===== src/rtl/regfile_pkg.sv =====
// Shared types and helpers for the regfile_nrw register bank and its clear sequencer.
package regfile_pkg;

    typedef enum logic {
        IDLE,
        SWEEP
    } clr_state_t;

    function automatic logic addr_in_range(input logic [31:0] addr, input logic [31:0] depth);
        return addr < depth;
    endfunction

endpackage


===== src/rtl/regfile_clear_seq.sv =====
// Clear sequencer: on a CLR pulse, walks a pointer over every register for DEPTH cycles,
// asserting clr_en with the address to zero each cycle.
module regfile_clear_seq
    import regfile_pkg::*;
#(
    parameter  int DEPTH  = 8,
    localparam int ADDR_W = $clog2(DEPTH)
) (
    input  logic              clk_i,
    input  logic              rst_ni,
    input  logic              clr_i,
    output logic              busy_o,
    output logic              clr_en_o,
    output logic [ADDR_W-1:0] clr_addr_o
);

    clr_state_t        state_q, state_d;
    logic [ADDR_W-1:0] ptr_q, ptr_d;

    // NOTE: state registers use non-blocking assignments so every flop samples pre-edge values.
    always_ff @(posedge clk_i) begin
        if (!rst_ni) begin
            state_q <= IDLE;
            ptr_q   <= '0;
        end else begin
            state_q <= state_d;
            ptr_q   <= ptr_d;
        end
    end

    // NOTE: every output of this block gets a default first so no latch is inferred.
    always_comb begin
        state_d    = state_q;
        ptr_d      = ptr_q;
        busy_o     = 1'b0;
        clr_en_o   = 1'b0;
        clr_addr_o = ptr_q;
        case (state_q)
            IDLE: begin
                if (clr_i) begin
                    state_d = SWEEP;
                    ptr_d   = '0;
                end
            end
            SWEEP: begin
                busy_o   = 1'b1;
                clr_en_o = 1'b1;
                if (ptr_q == ADDR_W'(DEPTH - 1)) begin
                    state_d = IDLE;
                    ptr_d   = '0;
                end else begin
                    ptr_d = ptr_q + 1'b1;
                end
            end
            default: state_d = IDLE;
        endcase
    end

endmodule


===== src/rtl/regfile_nrw.sv =====
// DEPTH x WIDTH register file: one write port, two registered read ports with write bypass,
// and a hardware clear sweep. Define REGFILE_ZERO_REG_EN to hardwire register 0 to zero.
module regfile_nrw
    import regfile_pkg::*;
#(
    parameter  int WIDTH  = 8,
    parameter  int DEPTH  = 8,
    localparam int ADDR_W = $clog2(DEPTH)
) (
    input  logic              CLK,
    input  logic              RESET,
    input  logic              WR_EN,
    input  logic [ADDR_W-1:0] WR_ADDR,
    input  logic [WIDTH-1:0]  WR_DATA,
    output logic              WR_READY,
    input  logic [ADDR_W-1:0] RD_ADDR_A,
    output logic [WIDTH-1:0]  RD_DATA_A,
    input  logic [ADDR_W-1:0] RD_ADDR_B,
    output logic [WIDTH-1:0]  RD_DATA_B,
    input  logic              CLR,
    output logic              BUSY
);

`ifdef REGFILE_ZERO_REG_EN
    localparam bit ZERO_REG = 1'b1;
`else
    localparam bit ZERO_REG = 1'b0;
`endif

    logic                         busy;
    logic                         clr_en;
    logic [ADDR_W-1:0]            clr_addr;
    logic                         wr_fire;
    logic [DEPTH-1:0][WIDTH-1:0]  mem_rd;
    logic [WIDTH-1:0]             rd_a_d, rd_a_q;
    logic [WIDTH-1:0]             rd_b_d, rd_b_q;

    regfile_clear_seq #(.DEPTH(DEPTH)) u_clear_seq (
        .clk_i      (CLK),
        .rst_ni     (RESET),
        .clr_i      (CLR),
        .busy_o     (busy),
        .clr_en_o   (clr_en),
        .clr_addr_o (clr_addr)
    );

    assign BUSY     = busy;
    assign WR_READY = !busy;
    assign wr_fire  = WR_EN && !busy && addr_in_range(32'(WR_ADDR), 32'(DEPTH));

    for (genvar i = 0; i < DEPTH; i++) begin : g_entry
        if (ZERO_REG && i == 0) begin : g_zero
            assign mem_rd[i] = '0;
        end else begin : g_reg
            logic [WIDTH-1:0] entry_q;
            // NOTE: the register array is reset explicitly because reset must zero every entry.
            always_ff @(posedge CLK) begin
                if (!RESET) begin
                    entry_q <= '0;
                end else if (clr_en && clr_addr == ADDR_W'(i)) begin
                    entry_q <= '0;
                end else if (wr_fire && WR_ADDR == ADDR_W'(i)) begin
                    entry_q <= WR_DATA;
                end
            end
            assign mem_rd[i] = entry_q;
        end
    end

    // Value an entry will hold after this edge; writes and sweeps never coincide.
    function automatic logic [WIDTH-1:0] next_rd(input logic [ADDR_W-1:0] addr);
        logic [WIDTH-1:0] val;
        val = '0;
        if (!addr_in_range(32'(addr), 32'(DEPTH)) || (ZERO_REG && addr == '0)) begin
            val = '0;
        end else if (clr_en && clr_addr == addr) begin
            val = '0;
        end else if (wr_fire && WR_ADDR == addr) begin
            val = WR_DATA;
        end else begin
            for (int i = 0; i < DEPTH; i++) begin
                if (addr == ADDR_W'(i)) val = mem_rd[i];
            end
        end
        return val;
    endfunction

    always_comb begin
        rd_a_d = next_rd(RD_ADDR_A);
        rd_b_d = next_rd(RD_ADDR_B);
    end

    always_ff @(posedge CLK) begin
        if (!RESET) begin
            rd_a_q <= '0;
            rd_b_q <= '0;
        end else begin
            rd_a_q <= rd_a_d;
            rd_b_q <= rd_b_d;
        end
    end

    assign RD_DATA_A = rd_a_q;
    assign RD_DATA_B = rd_b_q;

endmodule


===== config.mk =====
export PLATFORM = asap7
export DESIGN_NAME = regfile_nrw
export DESIGN_NICKNAME = d
export VERILOG_FILES = /design/src/rtl/regfile_pkg.sv /design/src/rtl/regfile_clear_seq.sv /design/src/rtl/regfile_nrw.sv
export SDC_FILE = /design/constraint.sdc
export NUM_CORES = 1
export LEC_CHECK = 0
export ABC_CLOCK_PERIOD_IN_PS = 387
export BUFFER_PORTS_ARGS = -buffer_cell BUFx2_ASAP7_75t_R
export CORE_MARGIN = 1.2
export CORE_UTILIZATION = 35
export CORNER = WC
export CTS_BUF_LIST = BUFx8_ASAP7_75t_R
export CTS_CLUSTER_DIAMETER = 50
export DETAILED_ROUTE_END_ITERATION = 16
export PLACE_DENSITY = 0.6
export RECOVER_POWER = 50
export SLEW_MARGIN = 20
export SYNTH_ARGS = -nofsm -noshare
export SYNTH_HDL_FRONTEND = slang
export SYNTH_HIERARCHICAL = 1
export SYNTH_MINIMUM_KEEP_SIZE = 0
export SYNTH_SLANG_ARGS = --single-unit

===== constraint.sdc =====
# times in ps, capacitances in fF
create_clock -name CLK -period 387 [get_ports CLK]
set_input_delay 77.4 -clock CLK [delete_from_list [all_inputs] [get_ports CLK]]
set_output_delay 77.4 -clock CLK [all_outputs]
set_load 10 [all_outputs]

===== asap7_excerpts/config.mk =====
# Excerpt of asap7/config.mk
# A value set with ?= is a default, which the design's own settings replace.
export DONT_USE_CELLS          = *x1p*_ASAP7* *xp*_ASAP7*
export DONT_USE_CELLS          += SDF* ICG*
export PLACE_DENSITY ?= 0.60
export MIN_ROUTING_LAYER       ?= M2
export MIN_CLK_ROUTING_LAYER   ?= M4
export MAX_ROUTING_LAYER       ?= M7

===== asap7_excerpts/tech.lef =====
# Excerpt of asap7/lef/asap7_tech_1x_201209.lef
LAYER M1
  TYPE ROUTING ;
  DIRECTION VERTICAL ;
  PITCH 0.036 ;
  WIDTH 0.018 ;
END M1
LAYER M2
  TYPE ROUTING ;
  DIRECTION HORIZONTAL ;
  WIDTH 0.018 ;
  PITCH 0.045 0.036 ;
END M2
LAYER M3
  TYPE ROUTING ;
  DIRECTION VERTICAL ;
  PITCH 0.036 ;
  WIDTH 0.018 ;
END M3
LAYER M4
  TYPE ROUTING ;
  DIRECTION HORIZONTAL ;
  PITCH 0.048 ;
  WIDTH 0.024 ;
END M4
LAYER M5
  TYPE ROUTING ;
  DIRECTION VERTICAL ;
  PITCH 0.048 ;
  WIDTH 0.024 ;
END M5
LAYER M6
  TYPE ROUTING ;
  DIRECTION HORIZONTAL ;
  PITCH 0.064 ;
  WIDTH 0.032 ;
END M6
LAYER M7
  TYPE ROUTING ;
  DIRECTION VERTICAL ;
  PITCH 0.064 ;
  WIDTH 0.032 ;
  TYPE ROUTING ;
  DIRECTION VERTICAL ;
END M7
# Excerpt of asap7/lef/asap7sc7p5t_28_R_1x_220121a.lef
SITE asap7sc7p5t
  CLASS CORE ;
  SIZE 0.054 BY 0.270 ;
END asap7sc7p5t

===== asap7_excerpts/setRC.tcl =====
# Excerpt of asap7/setRC.tcl
# Resistance in kohm and capacitance in fF, per um of wire. Final timing uses extracted values instead.
set_layer_rc -layer M2 -resistance 4.62311E-02 -capacitance 1.84542E-01
set_layer_rc -layer M3 -resistance 3.63251E-02 -capacitance 1.53955E-01
set_layer_rc -layer M4 -resistance 2.03083E-02 -capacitance 1.89434E-01
set_layer_rc -layer M5 -resistance 1.93005E-02 -capacitance 1.71593E-01
set_layer_rc -layer M6 -resistance 1.18619E-02 -capacitance 1.76146E-01
set_layer_rc -layer M7 -resistance 1.25311E-02 -capacitance 1.47030E-01
set_wire_rc -signal -resistance 3.23151E-02 -capacitance 1.73323E-01
set_wire_rc -clock -resistance 5.13971E-02 -capacitance 1.44549E-01

===== asap7_excerpts/cells.lib =====
/* Excerpt of the cell library that the flow read, with its values unchanged. Cells: for some kinds
   of gate, the type with the most total area after synthesis of run 1. It also covers part of the
   worst setup path after layout of run 1. Delay tables are given for some arcs of that path. All
   files have the units and conditions of the first. Everything else is left out. */
/* asap7/lib/NLDM/asap7sc7p5t_INVBUF_RVT_SS_nldm_220122.lib.gz */
library (asap7sc7p5t_INVBUF_RVT_SS_nldm_211120) {
  delay_model : table_lookup;
  capacitive_load_unit (1,ff);
  leakage_power_unit : "1pW";
  time_unit : "1ps";
  voltage_unit : "1V";
  nom_temperature : 100;
  nom_voltage : 0.63;
  operating_conditions (PVT_0P63V_100C) {
    process : 1;
    temperature : 100;
    voltage : 0.63;
  }
  lu_table_template (delay_template_7x7_x1) {
    variable_1 : input_net_transition;
    variable_2 : total_output_net_capacitance;
  }
  cell (BUFx2_ASAP7_75t_R) {
    area : 0.0729;
    leakage_power () {
      value : 1885.9;
    }
    pin (Y) {
      direction : output;
      function : "A";
      max_capacitance : 92.16;
    }
    pin (A) {
      direction : input;
      capacitance : 0.5065;
      rise_capacitance : 0.5065;
      fall_capacitance : 0.506375;
    }
  }
  cell (BUFx6f_ASAP7_75t_R) {
    area : 0.1458;
    pin (Y) {
      direction : output;
      function : "A";
      max_capacitance : 184.32;
      timing () {
        related_pin : "A";
        timing_sense : positive_unate;
        timing_type : combinational;
        cell_fall (delay_template_7x7_x1) {
          index_1 ("5, 10, 20, 40, 80, 160, 320");
          index_2 ("2.88, 5.76, 11.52, 23.04, 46.08, 92.16, 184.32");
          values ( \
            "23.4347, 26.8166, 32.4494, 42.4492, 61.4884, 99.0754, 174.014", \
            "25.3251, 28.6431, 34.2268, 44.2316, 63.2571, 100.827, 175.808", \
            "28.8082, 32.1925, 37.8381, 47.8333, 66.8814, 104.484, 179.415", \
            "35.6888, 39.0962, 44.7122, 54.6717, 73.7153, 111.175, 186.126", \
            "45.8207, 49.4843, 55.4354, 65.6246, 84.6795, 122.125, 197.015", \
            "59.1864, 63.2342, 69.599, 80.1976, 99.4632, 136.81, 211.456", \
            "76.2117, 80.7925, 87.8708, 99.0524, 118.571, 156.154, 230.7" \
          );
        }
      }
    }
    pin (A) {
      direction : input;
      capacitance : 1.11924;
      rise_capacitance : 1.11924;
      fall_capacitance : 1.11802;
    }
  }
  cell (INVx4_ASAP7_75t_R) {
    area : 0.08748;
    pin (Y) {
      direction : output;
      function : "!A";
      max_capacitance : 184.32;
      timing () {
        related_pin : "A";
        timing_sense : negative_unate;
        timing_type : combinational;
        cell_fall (delay_template_7x7_x1) {
          index_1 ("5, 10, 20, 40, 80, 160, 320");
          index_2 ("2.88, 5.76, 11.52, 23.04, 46.08, 92.16, 184.32");
          values ( \
            "7.70976, 11.2413, 18.2451, 32.2159, 60.1782, 116.112, 227.898", \
            "9.56496, 13.1347, 20.1504, 34.0861, 62.0793, 117.882, 229.699", \
            "12.7485, 16.8706, 24.0388, 38.1007, 66.0984, 121.776, 233.512", \
            "17.1784, 22.9865, 31.6428, 45.6489, 73.6816, 129.7, 241.129", \
            "23.169, 31.2518, 43.417, 60.9618, 89.1489, 144.35, 255.389", \
            "31.1597, 42.3885, 59.3723, 84.2743, 119.596, 175.844, 287.706", \
            "41.7039, 57.6585, 81.3109, 115.935, 165.69, 236.954, 350.07" \
          );
        }
      }
    }
    pin (A) {
      direction : input;
      capacitance : 2.17094;
      rise_capacitance : 2.17094;
      fall_capacitance : 2.16903;
    }
  }
}
/* asap7/lib/NLDM/asap7sc7p5t_OA_RVT_SS_nldm_211120.lib.gz */
library (asap7sc7p5t_OA_RVT_SS_nldm_211120) {
  cell (OA211x2_ASAP7_75t_R) {
    area : 0.11664;
    leakage_power () {
      value : 2244.72;
    }
    pin (Y) {
      direction : output;
      function : "(A1 * B * C) + (A2 * B * C)";
      max_capacitance : 92.16;
    }
    pin (A1) {
      direction : input;
      capacitance : 0.452518;
      rise_capacitance : 0.450054;
      fall_capacitance : 0.452518;
    }
    pin (A2) {
      direction : input;
      capacitance : 0.481403;
      rise_capacitance : 0.481403;
      fall_capacitance : 0.480953;
    }
    pin (B) {
      direction : input;
      capacitance : 0.364942;
      rise_capacitance : 0.364942;
      fall_capacitance : 0.359935;
    }
    pin (C) {
      direction : input;
      capacitance : 0.375156;
      rise_capacitance : 0.375156;
      fall_capacitance : 0.368269;
    }
  }
}
/* asap7/lib/NLDM/asap7sc7p5t_SEQ_RVT_SS_nldm_220123.lib */
library (asap7sc7p5t_SEQ_RVT_SS_nldm_220123) {
  cell (DFFHQNx1_ASAP7_75t_R) {
    area : 0.2916;
    leakage_power () {
      value : 3148.24;
    }
    pin (QN) {
      direction : output;
      function : "IQN";
      max_capacitance : 46.08;
    }
    pin (CLK) {
      direction : input;
      capacitance : 0.446638;
      rise_capacitance : 0.446567;
      fall_capacitance : 0.446638;
    }
    pin (D) {
      direction : input;
      capacitance : 0.524726;
      rise_capacitance : 0.524726;
      fall_capacitance : 0.518657;
    }
    ff (IQN,IQNN) {
      clocked_on : "CLK";
      next_state : "!D";
    }
  }
}
/* asap7/lib/NLDM/asap7sc7p5t_SIMPLE_RVT_SS_nldm_211120.lib.gz */
library (asap7sc7p5t_SIMPLE_RVT_SS_nldm_211120) {
  lu_table_template (delay_template_7x7_x1) {
    variable_1 : input_net_transition;
    variable_2 : total_output_net_capacitance;
  }
  cell (NAND2x1_ASAP7_75t_R) {
    area : 0.08748;
    leakage_power () {
      value : 1019.9;
    }
    pin (Y) {
      direction : output;
      function : "(!A) + (!B)";
      max_capacitance : 46.08;
      timing () {
        related_pin : "B";
        timing_sense : negative_unate;
        timing_type : combinational;
        cell_rise (delay_template_7x7_x1) {
          index_1 ("5, 10, 20, 40, 80, 160, 320");
          index_2 ("0.72, 1.44, 2.88, 5.76, 11.52, 23.04, 46.08");
          values ( \
            "12.3744, 17.2705, 26.6898, 45.2205, 82.0822, 155.694, 302.851", \
            "13.9611, 18.9133, 28.3629, 46.9443, 83.8282, 157.491, 304.64", \
            "17.548, 22.3197, 31.8669, 50.5575, 87.4359, 161.049, 308.168", \
            "23.1055, 29.3877, 39.2225, 57.8283, 94.6082, 168.332, 315.63", \
            "30.7731, 39.3122, 52.6255, 72.7843, 109.539, 182.741, 330.503", \
            "41.2719, 53.0757, 71.5333, 99.1841, 140.36, 213.306, 360.3", \
            "56.4957, 71.9807, 96.7436, 134.789, 192.036, 275.345, 422.132" \
          );
        }
      }
    }
    pin (A) {
      direction : input;
      capacitance : 0.924899;
      rise_capacitance : 0.924899;
      fall_capacitance : 0.89242;
    }
    pin (B) {
      direction : input;
      capacitance : 0.924444;
      rise_capacitance : 0.924352;
      fall_capacitance : 0.924444;
    }
  }
  cell (OR3x1_ASAP7_75t_R) {
    area : 0.08748;
    leakage_power () {
      value : 1201.74;
    }
    pin (Y) {
      direction : output;
      function : "(A) + (B) + (C)";
      max_capacitance : 46.08;
    }
    pin (A) {
      direction : input;
      capacitance : 0.549179;
      rise_capacitance : 0.549179;
      fall_capacitance : 0.548439;
    }
    pin (B) {
      direction : input;
      capacitance : 0.510903;
      rise_capacitance : 0.504309;
      fall_capacitance : 0.510903;
    }
    pin (C) {
      direction : input;
      capacitance : 0.511424;
      rise_capacitance : 0.50249;
      fall_capacitance : 0.511424;
    }
  }
}

The excerpt's cells in the synthesized netlist of run 1
instances and area
  library cell                   number  area (um^2)
  DFFHQNx1                       84      24.494
  OA211x2                        101     11.781
  NAND2x1                        106     9.273
  BUFx2                          77      5.613
  OR3x1                          44      3.849
  BUFx6f                         17      2.479
  INVx4                          2       0.175
  types not in the excerpt (34)  215     21.126
  total                          646     78.790

Cell delays on the worst setup path of the routed design of run 1
Loads are pin plus wire capacitance. Wire resistance can move a delay away from a plain table lookup.

start of the path
  path kind = register -> register
  launch clock arrival = 78.4 ps

arc by arc
  library cell  timing arc  transitions   wire delay to the input (ps)  slew at the input (ps)  fanout  load capacitance (fF)  arc delay (ps)  arrival at the output (ps)
  DFFHQNx1      CLK to QN   rise to rise  0.0                           24.4                    2       2.80                   95.3            173.7
  INVx4         A to Y      rise to fall  0.2                           58.2                    8       7.73                   29.7            203.6
  OR3x1         C to Y      fall to fall  1.0                           34.9                    4       2.77                   62.7            267.3
  OR3x1         B to Y      fall to fall  0.3                           39.8                    1       1.17                   53.3            320.9
  BUFx6f        A to Y      fall to fall  0.1                           23.4                    16      15.35                  38.5            359.5
  NAND2x1       B to Y      fall to rise  9.2                           46.1                    1       0.67                   23.8            392.5
  OA211x2       B to Y      rise to rise  0.1                           30.6                    1       0.62                   41.9            434.5

end of the path
  arrival = 434.6 ps
  data required time = 446.1 ps
  setup slack = 11.5 ps

==> summary.txt, run 1 <==
Outcome
  • Outcome: complete, no violations

Drt
  • Routed Antenna Nets: 0
  • Post-route DRC: 0
  • Wire length per cell: 2.43 um
  • Iteration-0 DRC Markers: 166
  • Vias: 5550
  • Detailed Routing Iterations Pass 1: 4
  • Drt total wl: 1810 um
  • Vias per Instance: 7.45

Worst setup path
  • Startpoint types: flip-flop
  • CP required: 446 ps
  • Arr. time, crit path: 435 ps
  • Setup Crit Path Kind: flip-flop to flip-flop
  • Critical Path Fanout Max: 16
  • Worst setup EP type: flip-flop

Die
  • Total core area: 222 sq um
  • Die span in x: 17.4 um
  • Top Ports: 39
  • Die Height: 17.4 um
  • Initial Util: 35.5%
  • Die area: 303 sq um
  • Row count: 55

STA
  • Setup tns final: 0 ps
  • Worst-margin pin slew: 124 ps
  • Fmax: 2660 MHz
  • Clock Skews: 4.79 ps
  • Post-layout min period: 375 ps
  • # setup viols final: 0
  • Post-route clock period utilization: 97.0%
  • Count of final hold-check violations: 0
  • Final slew viol count: 0
  • Final worst slack: 11.5 ps
  • RSZ-0062 raised after global routing: false
  • Rel. slew slack: 61.2%

Job
  • Max Cap Viol: 0

Clock tree
  • CTS tree: done
  • Post_cts resized: 0
  • # clock sinks: 84
  • CTS root buffer: BUFx8
  • CTS Buf Count: 9
  • CTS clk-pin slew, worst paths: 24 ps
  • Clock latency on the worst-skew pair: 79 ps
  • H-Tree Depth: 3
  • Maximum buffer depth of the clock tree: 2

Layout
  • Non-Filler Instances: 745
  • # nets final: 652
  • Antenna diode count: 0
  • Layout area overhead: 3.59%
  • Final Core Density: 36.7%
  • Finished Cell Area: 81.6 sq um
  • Layout cell share with drive strength beyond 1: 44.4%

Place
  • Placed standard-cell area: 79.6 sq um
  • IO buf count: 38
  • DP HPWL: 1420 um
  • Place WS: -19.0 ps
  • Dpl cells: 729
  • Final GP Congestion: 0.638

Synth
  • Sequential share of the synthesized area: 31.1%
  • Avg Cell Area, Syn: 0.122 sq um
  • Warnings, synthesis: 33
  • Post-synth ARST share: 0%
  • Mapped Area: 78.8 sq um
  • #FFs+latches synth: 84
  • Net count after synthesis: 667
  • Syn Inst Count: 646
  • Top_reg_cell synth: DFFHQNx1
  • Post-synth cell types: 41

Pwr
  • Static Leak: 1050 nW
  • Pwr dens: 5520 nW/um^2
  • Worst vdd ir: 1.93 mV

GRT
  • GRT Total Usage: 7.30%
  • Largest net degree at the start of global routing: 19
  • First-pass GRT wire length: 2760 um
  • Gr ovfl total: 0
  • Via count of the first global-routing pass: 5040

Hold path
  • Hold WC Path Type: primary input to flip-flop
## metal layers
layer,routed length [um],vias up,track usage (%)
M5,30,0,1.39
M1,-,2126,-
M3,880,359,14.6
M4,187,26,2.58
M6,0,0,0
M7,0,-,0
M2,709,3039,16.9
## flip-flops by register name, indices dropped and copies added (netlist names)
signal                  flops
RD_DATA_B                   8
g_entry.g_reg.entry_q      64
u_clear_seq/clr_addr_o      3
RD_DATA_A                   8
u_clear_seq/state_q         1
## layout make-up
cell class                 count  area [sq um]
multi-input combinational    389          41.1
inverter                      53          2.58
fill                        1090           141
clock inverter                 6         0.408
tap                          110          3.21
clock buffer                   9          1.57
sequential                    84          24.5
timing repair buffer          94          8.27
## final timing paths
| kind | slack (ps) | cells past startpoint | endpoint | from |
|---|---|---|---|---|
| min reg2reg | 125 | 2 | g_entry[5].g_reg.entry_q[0] | g_entry[5].g_reg.entry_q[0] |
| max reg2reg | 12 | 6 | g_entry[2].g_reg.entry_q[0] | u_clear_seq/state_q |
| max | 12 | 6 | g_entry[2].g_reg.entry_q[0] | u_clear_seq/state_q |
| min | 54 | 2 | u_clear_seq/clr_addr_o[0] | RESET |
## report_power, final
part / total [mW] / internal, mW / switching [mW]
registers: 0.220 / 0.213 / 0.00659
clock network: 0.137 / 0.0662 / 0.0711
logic: 0.0937 / 0.0409 / 0.0520
## cells in the final DEF (no fill, tap or decap), drive strengths merged
cell / n
OR5: 8
AO33: 1
INV: 59
OR3: 44
OAI21: 7
OR4: 14
OR2: 5
AND2: 12
AND3: 5
OA22: 3
OAI22: 2
AOI21: 12
XNOR2: 3
AO21: 14
AO32: 5
DFFHQN: 84
OA211: 101
NAND3: 1
NAND2: 106
BUF: 103
OA21: 20
NOR2: 12
AND5: 1
NOR3: 1
AND4: 2
XOR2: 10
## timing repair
action,4_1_cts,5_1_grt
setup buffers,0,1
endpoints found under the setup margin,0,3
endpoints found under the hold margin,0,0
hold buffers,0,0
## critical path, stage by stage, from the launching register on
cell and delay [ps]:
DFFHQNx1 95, INVx4 30, OR3x1 63, OR3x1 53
BUFx6f 38, NAND2x1 24, OA211x2 42
## per-stage QoR
stage	power, mW	hold WS (ps)
finish	0.451	54.2
floorplan	0.311	82.4
global placement	0.319	125
detailed placement	0.319	124
global route	0.463	53.4
CTS	0.452	52.4
## Yosys cell counts, types with 3 or more instances
| cell type | count | area (sq um) |
|---|---|---|
| OA21x2 | 20 | 2.04 |
| NOR2x1 | 11 | 0.962 |
| AO32x1 | 5 | 0.583 |
| OR3x1 | 44 | 3.85 |
| DFFHQNx1 | 84 | 24.5 |
| AND3x1 | 5 | 0.437 |
| BUFx12f | 4 | 1.05 |
| AOI21x1 | 12 | 1.40 |
| OR2x2 | 5 | 0.437 |
| BUFx4f | 3 | 0.350 |
| AO21x1 | 14 | 1.22 |
| OA211x2 | 101 | 11.8 |
| NAND2x1 | 106 | 9.27 |
| BUFx6f | 17 | 2.48 |
| INVx1 | 47 | 2.06 |
| OAI21x1 | 7 | 0.816 |
| XOR2x2 | 10 | 1.60 |
| BUFx2 | 77 | 5.61 |
| OR5x1 | 8 | 0.933 |
| OR4x1 | 13 | 1.33 |
| OA22x2 | 3 | 0.437 |
| AND2x2 | 11 | 0.962 |
| BUFx3 | 14 | 1.22 |
## cells by family after synthesis
logic type / after synthesis / share of synthesized area, %
AOI/OAI and AO/OA: 165 / 23.8
xor gates and xnor gates: 13 / 2.68
buffers and inverters: 173 / 17.7
DFF: 84 / 31.1
and+or+nand+nor: 211 / 24.8
(Power assumes the default switching activity.)
==> run 2, diff against run 1 <==
--- a/config.mk
+++ b/config.mk
@@ -10,7 +10,6 @@
 export CORE_MARGIN = 1.2
 export CORE_UTILIZATION = 35
 export CORNER = WC
-export CTS_BUF_LIST = BUFx8_ASAP7_75t_R
 export CTS_CLUSTER_DIAMETER = 50
 export DETAILED_ROUTE_END_ITERATION = 16
 export PLACE_DENSITY = 0.6
==> summary.txt, run 2 (synthesis results as in run 1) <==
Place
  • DP HPWL: 1420 um (unchanged)
  • Placed standard-cell area: 79.6 sq um (unchanged)
  • Dpl cells: 729 (unchanged)
  • IO buf count: 38 (unchanged)
  • Final GP Congestion: 0.638 (unchanged)

Clock tree
  • Maximum buffer depth of the clock tree: 2 (unchanged)
  • CTS clk-pin slew, worst paths: 37 ps (+13 ps)
  • CTS root buffer: BUFx4
  • Hold Buf Count CTS: 0 (unchanged)
  • CTS tree: done
  • H-Tree Depth: 3 (unchanged)
  • # clock sinks: 84 (unchanged)
  • Clock latency on the worst-skew pair: 97 ps (+18 ps)
  • CTS Buf Count: 9 (unchanged)

STA
  • Clock Skews: 7.08 ps (+2.29 ps)
  • Final slew viol count: 0 (unchanged)
  • Fmax: 2660 MHz (about the same)
  • Count of final hold-check violations: 0 (unchanged)
  • Worst-margin pin slew: 123 ps (-0.653 ps)
  • # setup viols final: 0 (unchanged)
  • Post-route clock period utilization: 97.1% (about the same)
  • Post-layout min period: 376 ps (+0.276 ps)
  • Rel. slew slack: 61.4% (+0.20 points)
  • RSZ-0062 raised after global routing: true

GRT
  • GRT Total Usage: 7.29% (-0.018 points)
  • First-pass GRT wire length: 2760 um (about the same)
  • Gr ovfl total: 0 (unchanged)
  • Largest net degree at the start of global routing: 19 (unchanged)
  • Via count of the first global-routing pass: 5004 (-0.71%)

Layout
  • Non-Filler Instances: 745 (unchanged)
  • Final Core Density: 36.8% (+0.079 points)
  • Commonest non-fill, non-tap cell in the layout: OA211x2
  • Layout area overhead: 3.81%
  • Antenna diode count: 0 (unchanged)
  • Most flops, register: g_entry.g_reg.entry_q
  • Finished Cell Area: 81.8 sq um (+0.21%)
  • Layout cell share with drive strength beyond 1: 45.0% (+0.63 points)
  • Most frequent cells in the layout: 101 x OA211x2, 94 x NAND2x1, 84 x DFFHQNx1
  • # nets final: 652 (unchanged)
  • # fillers: 1099 (+0.83%)
  • Largest register FFs: 64 (unchanged)

Die
  • Initial Util: 35.5% (unchanged)
  • Die Height: 17.4 um (unchanged)
  • Total core area: 222 sq um (unchanged)
  • Die area: 303 sq um (unchanged)
  • Top Ports: 39 (unchanged)
  • Die span in x: 17.4 um (unchanged)
  • Row count: 55 (unchanged)

Pwr
  • Pwr dens: 5620 nW/um^2 (+1.7%)
  • Static Leak: 1060 nW (+0.50%)
  • Tot Pwr: 0.460 mW (+2.0%)
  • Worst vdd ir: 1.83 mV (-5.4%)

Hold path
  • Hold WC Path Type: primary input to flip-flop
  • Hold Path Depth: 2 (unchanged)
  • Hold path startpoint: RESET

Drt
  • Iteration-0 DRC Markers: 153 (-7.8%)
  • Post-route DRC: 0 (unchanged)
  • Detailed Routing Iterations Pass 1: 4 (unchanged)
  • Vias: 5587 (+0.67%)
  • Vias per Instance: 7.50 (+0.67%)
  • Wire length per cell: 2.43 um (+0.17%)
  • Routed Antenna Nets: 0 (unchanged)
  • Drt total wl: 1810 um (+0.17%)

Worst setup path
  • Reg2Reg Depth: 6 (unchanged)
  • Critical Path Fanout Max: 16 (unchanged)
  • Setup Crit Path Kind: flip-flop to flip-flop
  • Critical Path Source: u_clear_seq/state_q
  • WP depth: 6 (unchanged)
  • Reg2reg start: u_clear_seq/state_q
  • CP required: 461 ps (+15 ps)
  • Worst path cell trace: INVx4 -> BUFx2 -> OR4x1 -> BUFx3 -> NAND2x1 -> OA211x2
  • Arr. time, crit path: 450 ps (+15 ps)
  • Cell class contributing the biggest share of worst-path delay: buffers and inverters
  • Crit path buf inv count: 3 (+1)
  • Worst setup EP type: flip-flop
  • Slowest CP cell: DFFHQNx1
  • Startpoint types: flip-flop
  • CP max stage delay: 100 ps (+4 ps)

Job
  • Max Cap Viol: 0 (unchanged)

Outcome
  • Outcome: complete, no violations
-- run 2: timing repair --
action / CTS / global route
setup endpoints to repair: 1 / 19
setup buffers: 0 / 1
pin swaps: 0 / 1
gates resized for setup: 1 / 1
cloned: 0 / 0
-- run 2: power breakdown --
group / internal, mW / switching (mW)
Combinational: 0.0409 / 0.0520
Sequential: 0.211 / 0.00664
Clock: 0.0788 / 0.0688
Total: 0.331 / 0.127
-- run 2: final timing paths --
check,endpoint,slack [ps]
worst max-delay path,g_entry[4].g_reg.entry_q[7],11
worst min-delay path,u_clear_seq/clr_addr_o[0],34
worst max register to register,g_entry[4].g_reg.entry_q[7],11
worst min register to register,g_entry[5].g_reg.entry_q[0],125
-- run 2: worst register-to-register path, stage by stage, from the launching register on --
cell and delay [ps]:
DFFHQNx1 100, INVx4 29, BUFx2 42, OR4x1 57, BUFx3 54, NAND2x1 32, OA211x2 42
-- run 2: area by class of cell --
type	count	area (sq um)	area share, %
clock buffer	13	1.94	2.37
clock inverter	2	0.146	0.178
inverter	53	2.58	3.16
multi-input combinational	389	41.2	50.4
sequential	84	24.5	29.9
tap	110	3.21	3.92
timing repair buffer	94	8.22	10.1
-- run 2: metal layers --
layer  part of all wire, %  global-route usage (%)  wire [um]
M2                      38                    16.9        696
M3                      48                    14.6        877
M4                      11                    2.59        204
M5                     1.8                    1.23         32
M6                       0                       0          0
M7                       0                       0          0
-- run 2: stage by stage --
| stage | setup TNS (ps) | hold slack (ps) | setup WS (ps) |
|---|---|---|---|
| 2_1_floorplan | -1295 | 82.4 | -45.3 |
| 6_report | 0 | 34.2 | 11.2 |
| 3_3_place_gp | -54.0 | 125 | -16.1 |
| 5_1_grt | -1.70 | 29.3 | -0.786 |
| 3_5_place_dp | -83.7 | 124 | -19.0 |
| 4_1_cts | 0 | 30.9 | 3.20 |
==> run 3, diff against run 2 <==
--- a/config.mk
+++ b/config.mk
@@ -17,6 +17,4 @@
 export SLEW_MARGIN = 20
 export SYNTH_ARGS = -nofsm -noshare
 export SYNTH_HDL_FRONTEND = slang
-export SYNTH_HIERARCHICAL = 1
-export SYNTH_MINIMUM_KEEP_SIZE = 0
 export SYNTH_SLANG_ARGS = --single-unit
==> summary.txt, run 3 <==
Layout
  • Layout area overhead: 6.34%
  • Finished Cell Area: 82.0 sq um (+0.21%)
  • # nets final: 642 (-1.5%)
  • Largest register FFs: 64 (unchanged)
  • # fillers: 996 (-9.4%)
  • Layout cell share with drive strength beyond 1: 47.3% (+2.2 points)
  • Antenna diode count: 0 (unchanged)
  • Most flops, register: g_entry.g_reg.entry_q
  • Most frequent cells in the layout: 89 x NAND2x1, 89 x OA211x2, 83 x DFFHQNx1

Synth
  • #FFs+latches synth: 84 (unchanged)
  • Synth top cells by count: 100 x NAND2x1, 99 x BUFx2, 89 x OA211x2, 84 x DFFHQNx1, 40 x INVx1
  • Syn Inst Count: 638 (-1.2%)
  • Warnings, synthesis: 1 (-97%)
  • Net count after synthesis: 659 (-1.2%)
  • Post-synth top area share: 31.8% (+0.69 points)
  • Top cells by area, synth: DFFHQNx1 32%, OA211x2 13%, NAND2x1 11%, BUFx2 9.4%, OR3x1 4.1%
  • Cell taking the most area after synthesis: DFFHQNx1
  • Count leader, synth: NAND2x1
  • Avg Cell Area, Syn: 0.121 sq um (-0.94%)
  • Post-synth ARST share: 0% (unchanged)
  • Post-synth cell types: 37 (-9.8%)
  • Mapped Area: 77.1 sq um (-2.2%)
  • Top_reg_cell synth: DFFHQNx1
  • Sequential share of the synthesized area: 31.8% (+0.69 points)

Hold path
  • Hold path startpoint: RESET
  • Hold Path Depth: 2 (unchanged)
  • Hold WC Path Type: primary input to flip-flop

Die
  • Total core area: 216 sq um (-2.9%)
  • Die span in x: 17.2 um (-0.94%)
  • Initial Util: 35.7% (+0.26 points)
  • Top Ports: 39 (unchanged)
  • Row count: 54 (-1.8%)
  • Die Height: 17.2 um (-0.94%)
  • Die area: 297 sq um (-1.9%)

GRT
  • Via count of the first global-routing pass: 4979 (-0.50%)
  • Gr ovfl total: 0 (unchanged)
  • Largest net degree at the start of global routing: 23 (+4)
  • GRT Total Usage: 7.64% (+0.35 points)
  • First-pass GRT wire length: 2840 um (+2.9%)

STA
  • Final slew viol count: 0 (unchanged)
  • Post-layout min period: 380 ps (+3.88 ps)
  • Fmax: 2630 MHz (-1.0%)
  • Rel. slew slack: 60.0% (-1.4 points)
  • Post-route clock period utilization: 98.1% (+1.0 points)
  • RSZ-0062 raised after global routing: false
  • Final worst slack: 7.37 ps (-3.88 ps)
  • Clock Skews: 7.29 ps (+0.207 ps)
  • # setup viols final: 0 (unchanged)
  • Count of final hold-check violations: 0 (unchanged)
  • Worst-margin pin slew: 128 ps (+4.61 ps)

Drt
  • Vias: 5732 (+2.6%)
  • Vias per Instance: 7.81 (+4.1%)
  • Drt total wl: 1920 um (+5.9%)
  • Wire length per cell: 2.61 um (+7.5%)
  • Detailed Routing Iterations Pass 1: 4 (unchanged)
  • Routed Antenna Nets: 0 (unchanged)
  • Iteration-0 DRC Markers: 179 (+17%)
  • Post-route DRC: 0 (unchanged)

Outcome
  • Outcome: complete, no violations

Place
  • IO buf count: 38 (unchanged)
  • Place WS: -22.2 ps (-3.18 ps)
  • DP HPWL: 1460 um (+3.2%)
  • Placed standard-cell area: 79.0 sq um (-0.71%)
  • Final GP Congestion: 0.596 (-6.5%)

Clock tree
  • CTS Buf Count: 9 (unchanged)
  • H-Tree Depth: 3 (unchanged)
  • Maximum buffer depth of the clock tree: 2 (unchanged)
  • CTS tree: done
  • Clock latency on the worst-skew pair: 97 ps (about the same)
  • # clock sinks: 84 (unchanged)
  • CTS root buffer: BUFx4
  • CTS clk-pin slew, worst paths: 42 ps (+4 ps)

Pwr
  • Worst vdd ir: 1.69 mV (-7.7%)
  • Pwr dens: 5740 nW/um^2 (+2.2%)
  • Static Leak: 1070 nW (+0.63%)

Worst setup path
  • Reg2reg start: u_clear_seq.state_q
  • Startpoint types: flip-flop
  • Slowest CP cell: DFFHQNx2
  • CP required: 462 ps (about the same)
  • Reg2Reg Depth: 6 (unchanged)
  • Setup Crit Path Kind: flip-flop to flip-flop
  • Critical Path Fanout Max: 5 (-11)
  • Critical Path Source: u_clear_seq.state_q
  • Arr. time, crit path: 455 ps (+5 ps)
  • Worst setup EP type: flip-flop
  • CP max stage delay: 98 ps (-2 ps)
  • Worst path cell trace: BUFx6f -> NAND2x2 -> OR4x1 -> OA21x2 -> OA211x2 -> NOR2x1

Job
  • Max Cap Viol: 0 (unchanged)
-- run 3: what timing repair did --
action,in CTS,in global routing
gates resized for setup,5,5
endpoints found under the hold margin,0,0
pin swaps,0,2
setup buffers,1,6
hold buffers,0,0
endpoints found under the setup margin,2,25
-- run 3: cell families after synthesis --
family	count (synthesis)	synth area share, %
DFF	84	31.8
and+or+nand+nor	199	23.3
xor gates and xnor gates	16	3.40
AOI/OAI and AO/OA	170	25.7
buffers and inverters	169	15.9
-- run 3: routing by layer --
metal | up-vias | track usage, % | wire length, um
M7 | - | 0 | 0
M6 | 0 | 0 | 0
M5 | 0 | 1.67 | 33
M4 | 31 | 2.10 | 207
M3 | 452 | 15.0 | 913
M2 | 3147 | 18.3 | 763
M1 | 2102 | - | -
-- run 3: final timing paths --
check	end	slack, ps
setup / recovery	RD_DATA_B[7]	7
hold reg to reg	g_entry[6].g_reg.entry_q[3]	125
hold / removal	u_clear_seq.clr_addr_o[2]	36
setup reg to reg	RD_DATA_B[7]	7
-- run 3: critical path, delay by kind of cell (launching register included) --
kind	cells	cell delay, ps
DFF	1	98
buffers and inverters	1	32
AOI/OAI and AO/OA	2	102
and+or+nand+nor	3	123
-- run 3: cell type report --
type / count / area [sq um] / area share (%)
inverters: 43 / 2.03 / 2.47
multi-input cells: 385 / 41.2 / 50.2
clock buffers: 13 / 1.98 / 2.42
clock inverters: 3 / 0.277 / 0.338
well taps: 108 / 3.15 / 3.84
flip-flops and latches: 84 / 24.5 / 29.9
repair buffers: 98 / 8.86 / 10.8
-- run 3: where the power goes --
part / switching (mW) / internal [mW]
Clock: 0.0744 / 0.0824
Sequential: 0.00620 / 0.211
Combinational: 0.0529 / 0.0424
-- run 3: metrics by stage --
step	setup TNS [ps]	hold WS (ps)	util, %	power (mW)	std cells
5_1_grt	0	29.6	38.0	0.481	734
2_1_floorplan	-779	120	-	0.309	638
4_1_cts	-0.648	31.9	37.8	0.469	728
6_report	0	35.7	38.0	0.471	734
3_5_place_dp	-125	125	36.6	0.319	711
3_3_place_gp	-118	125	36.6	0.319	711
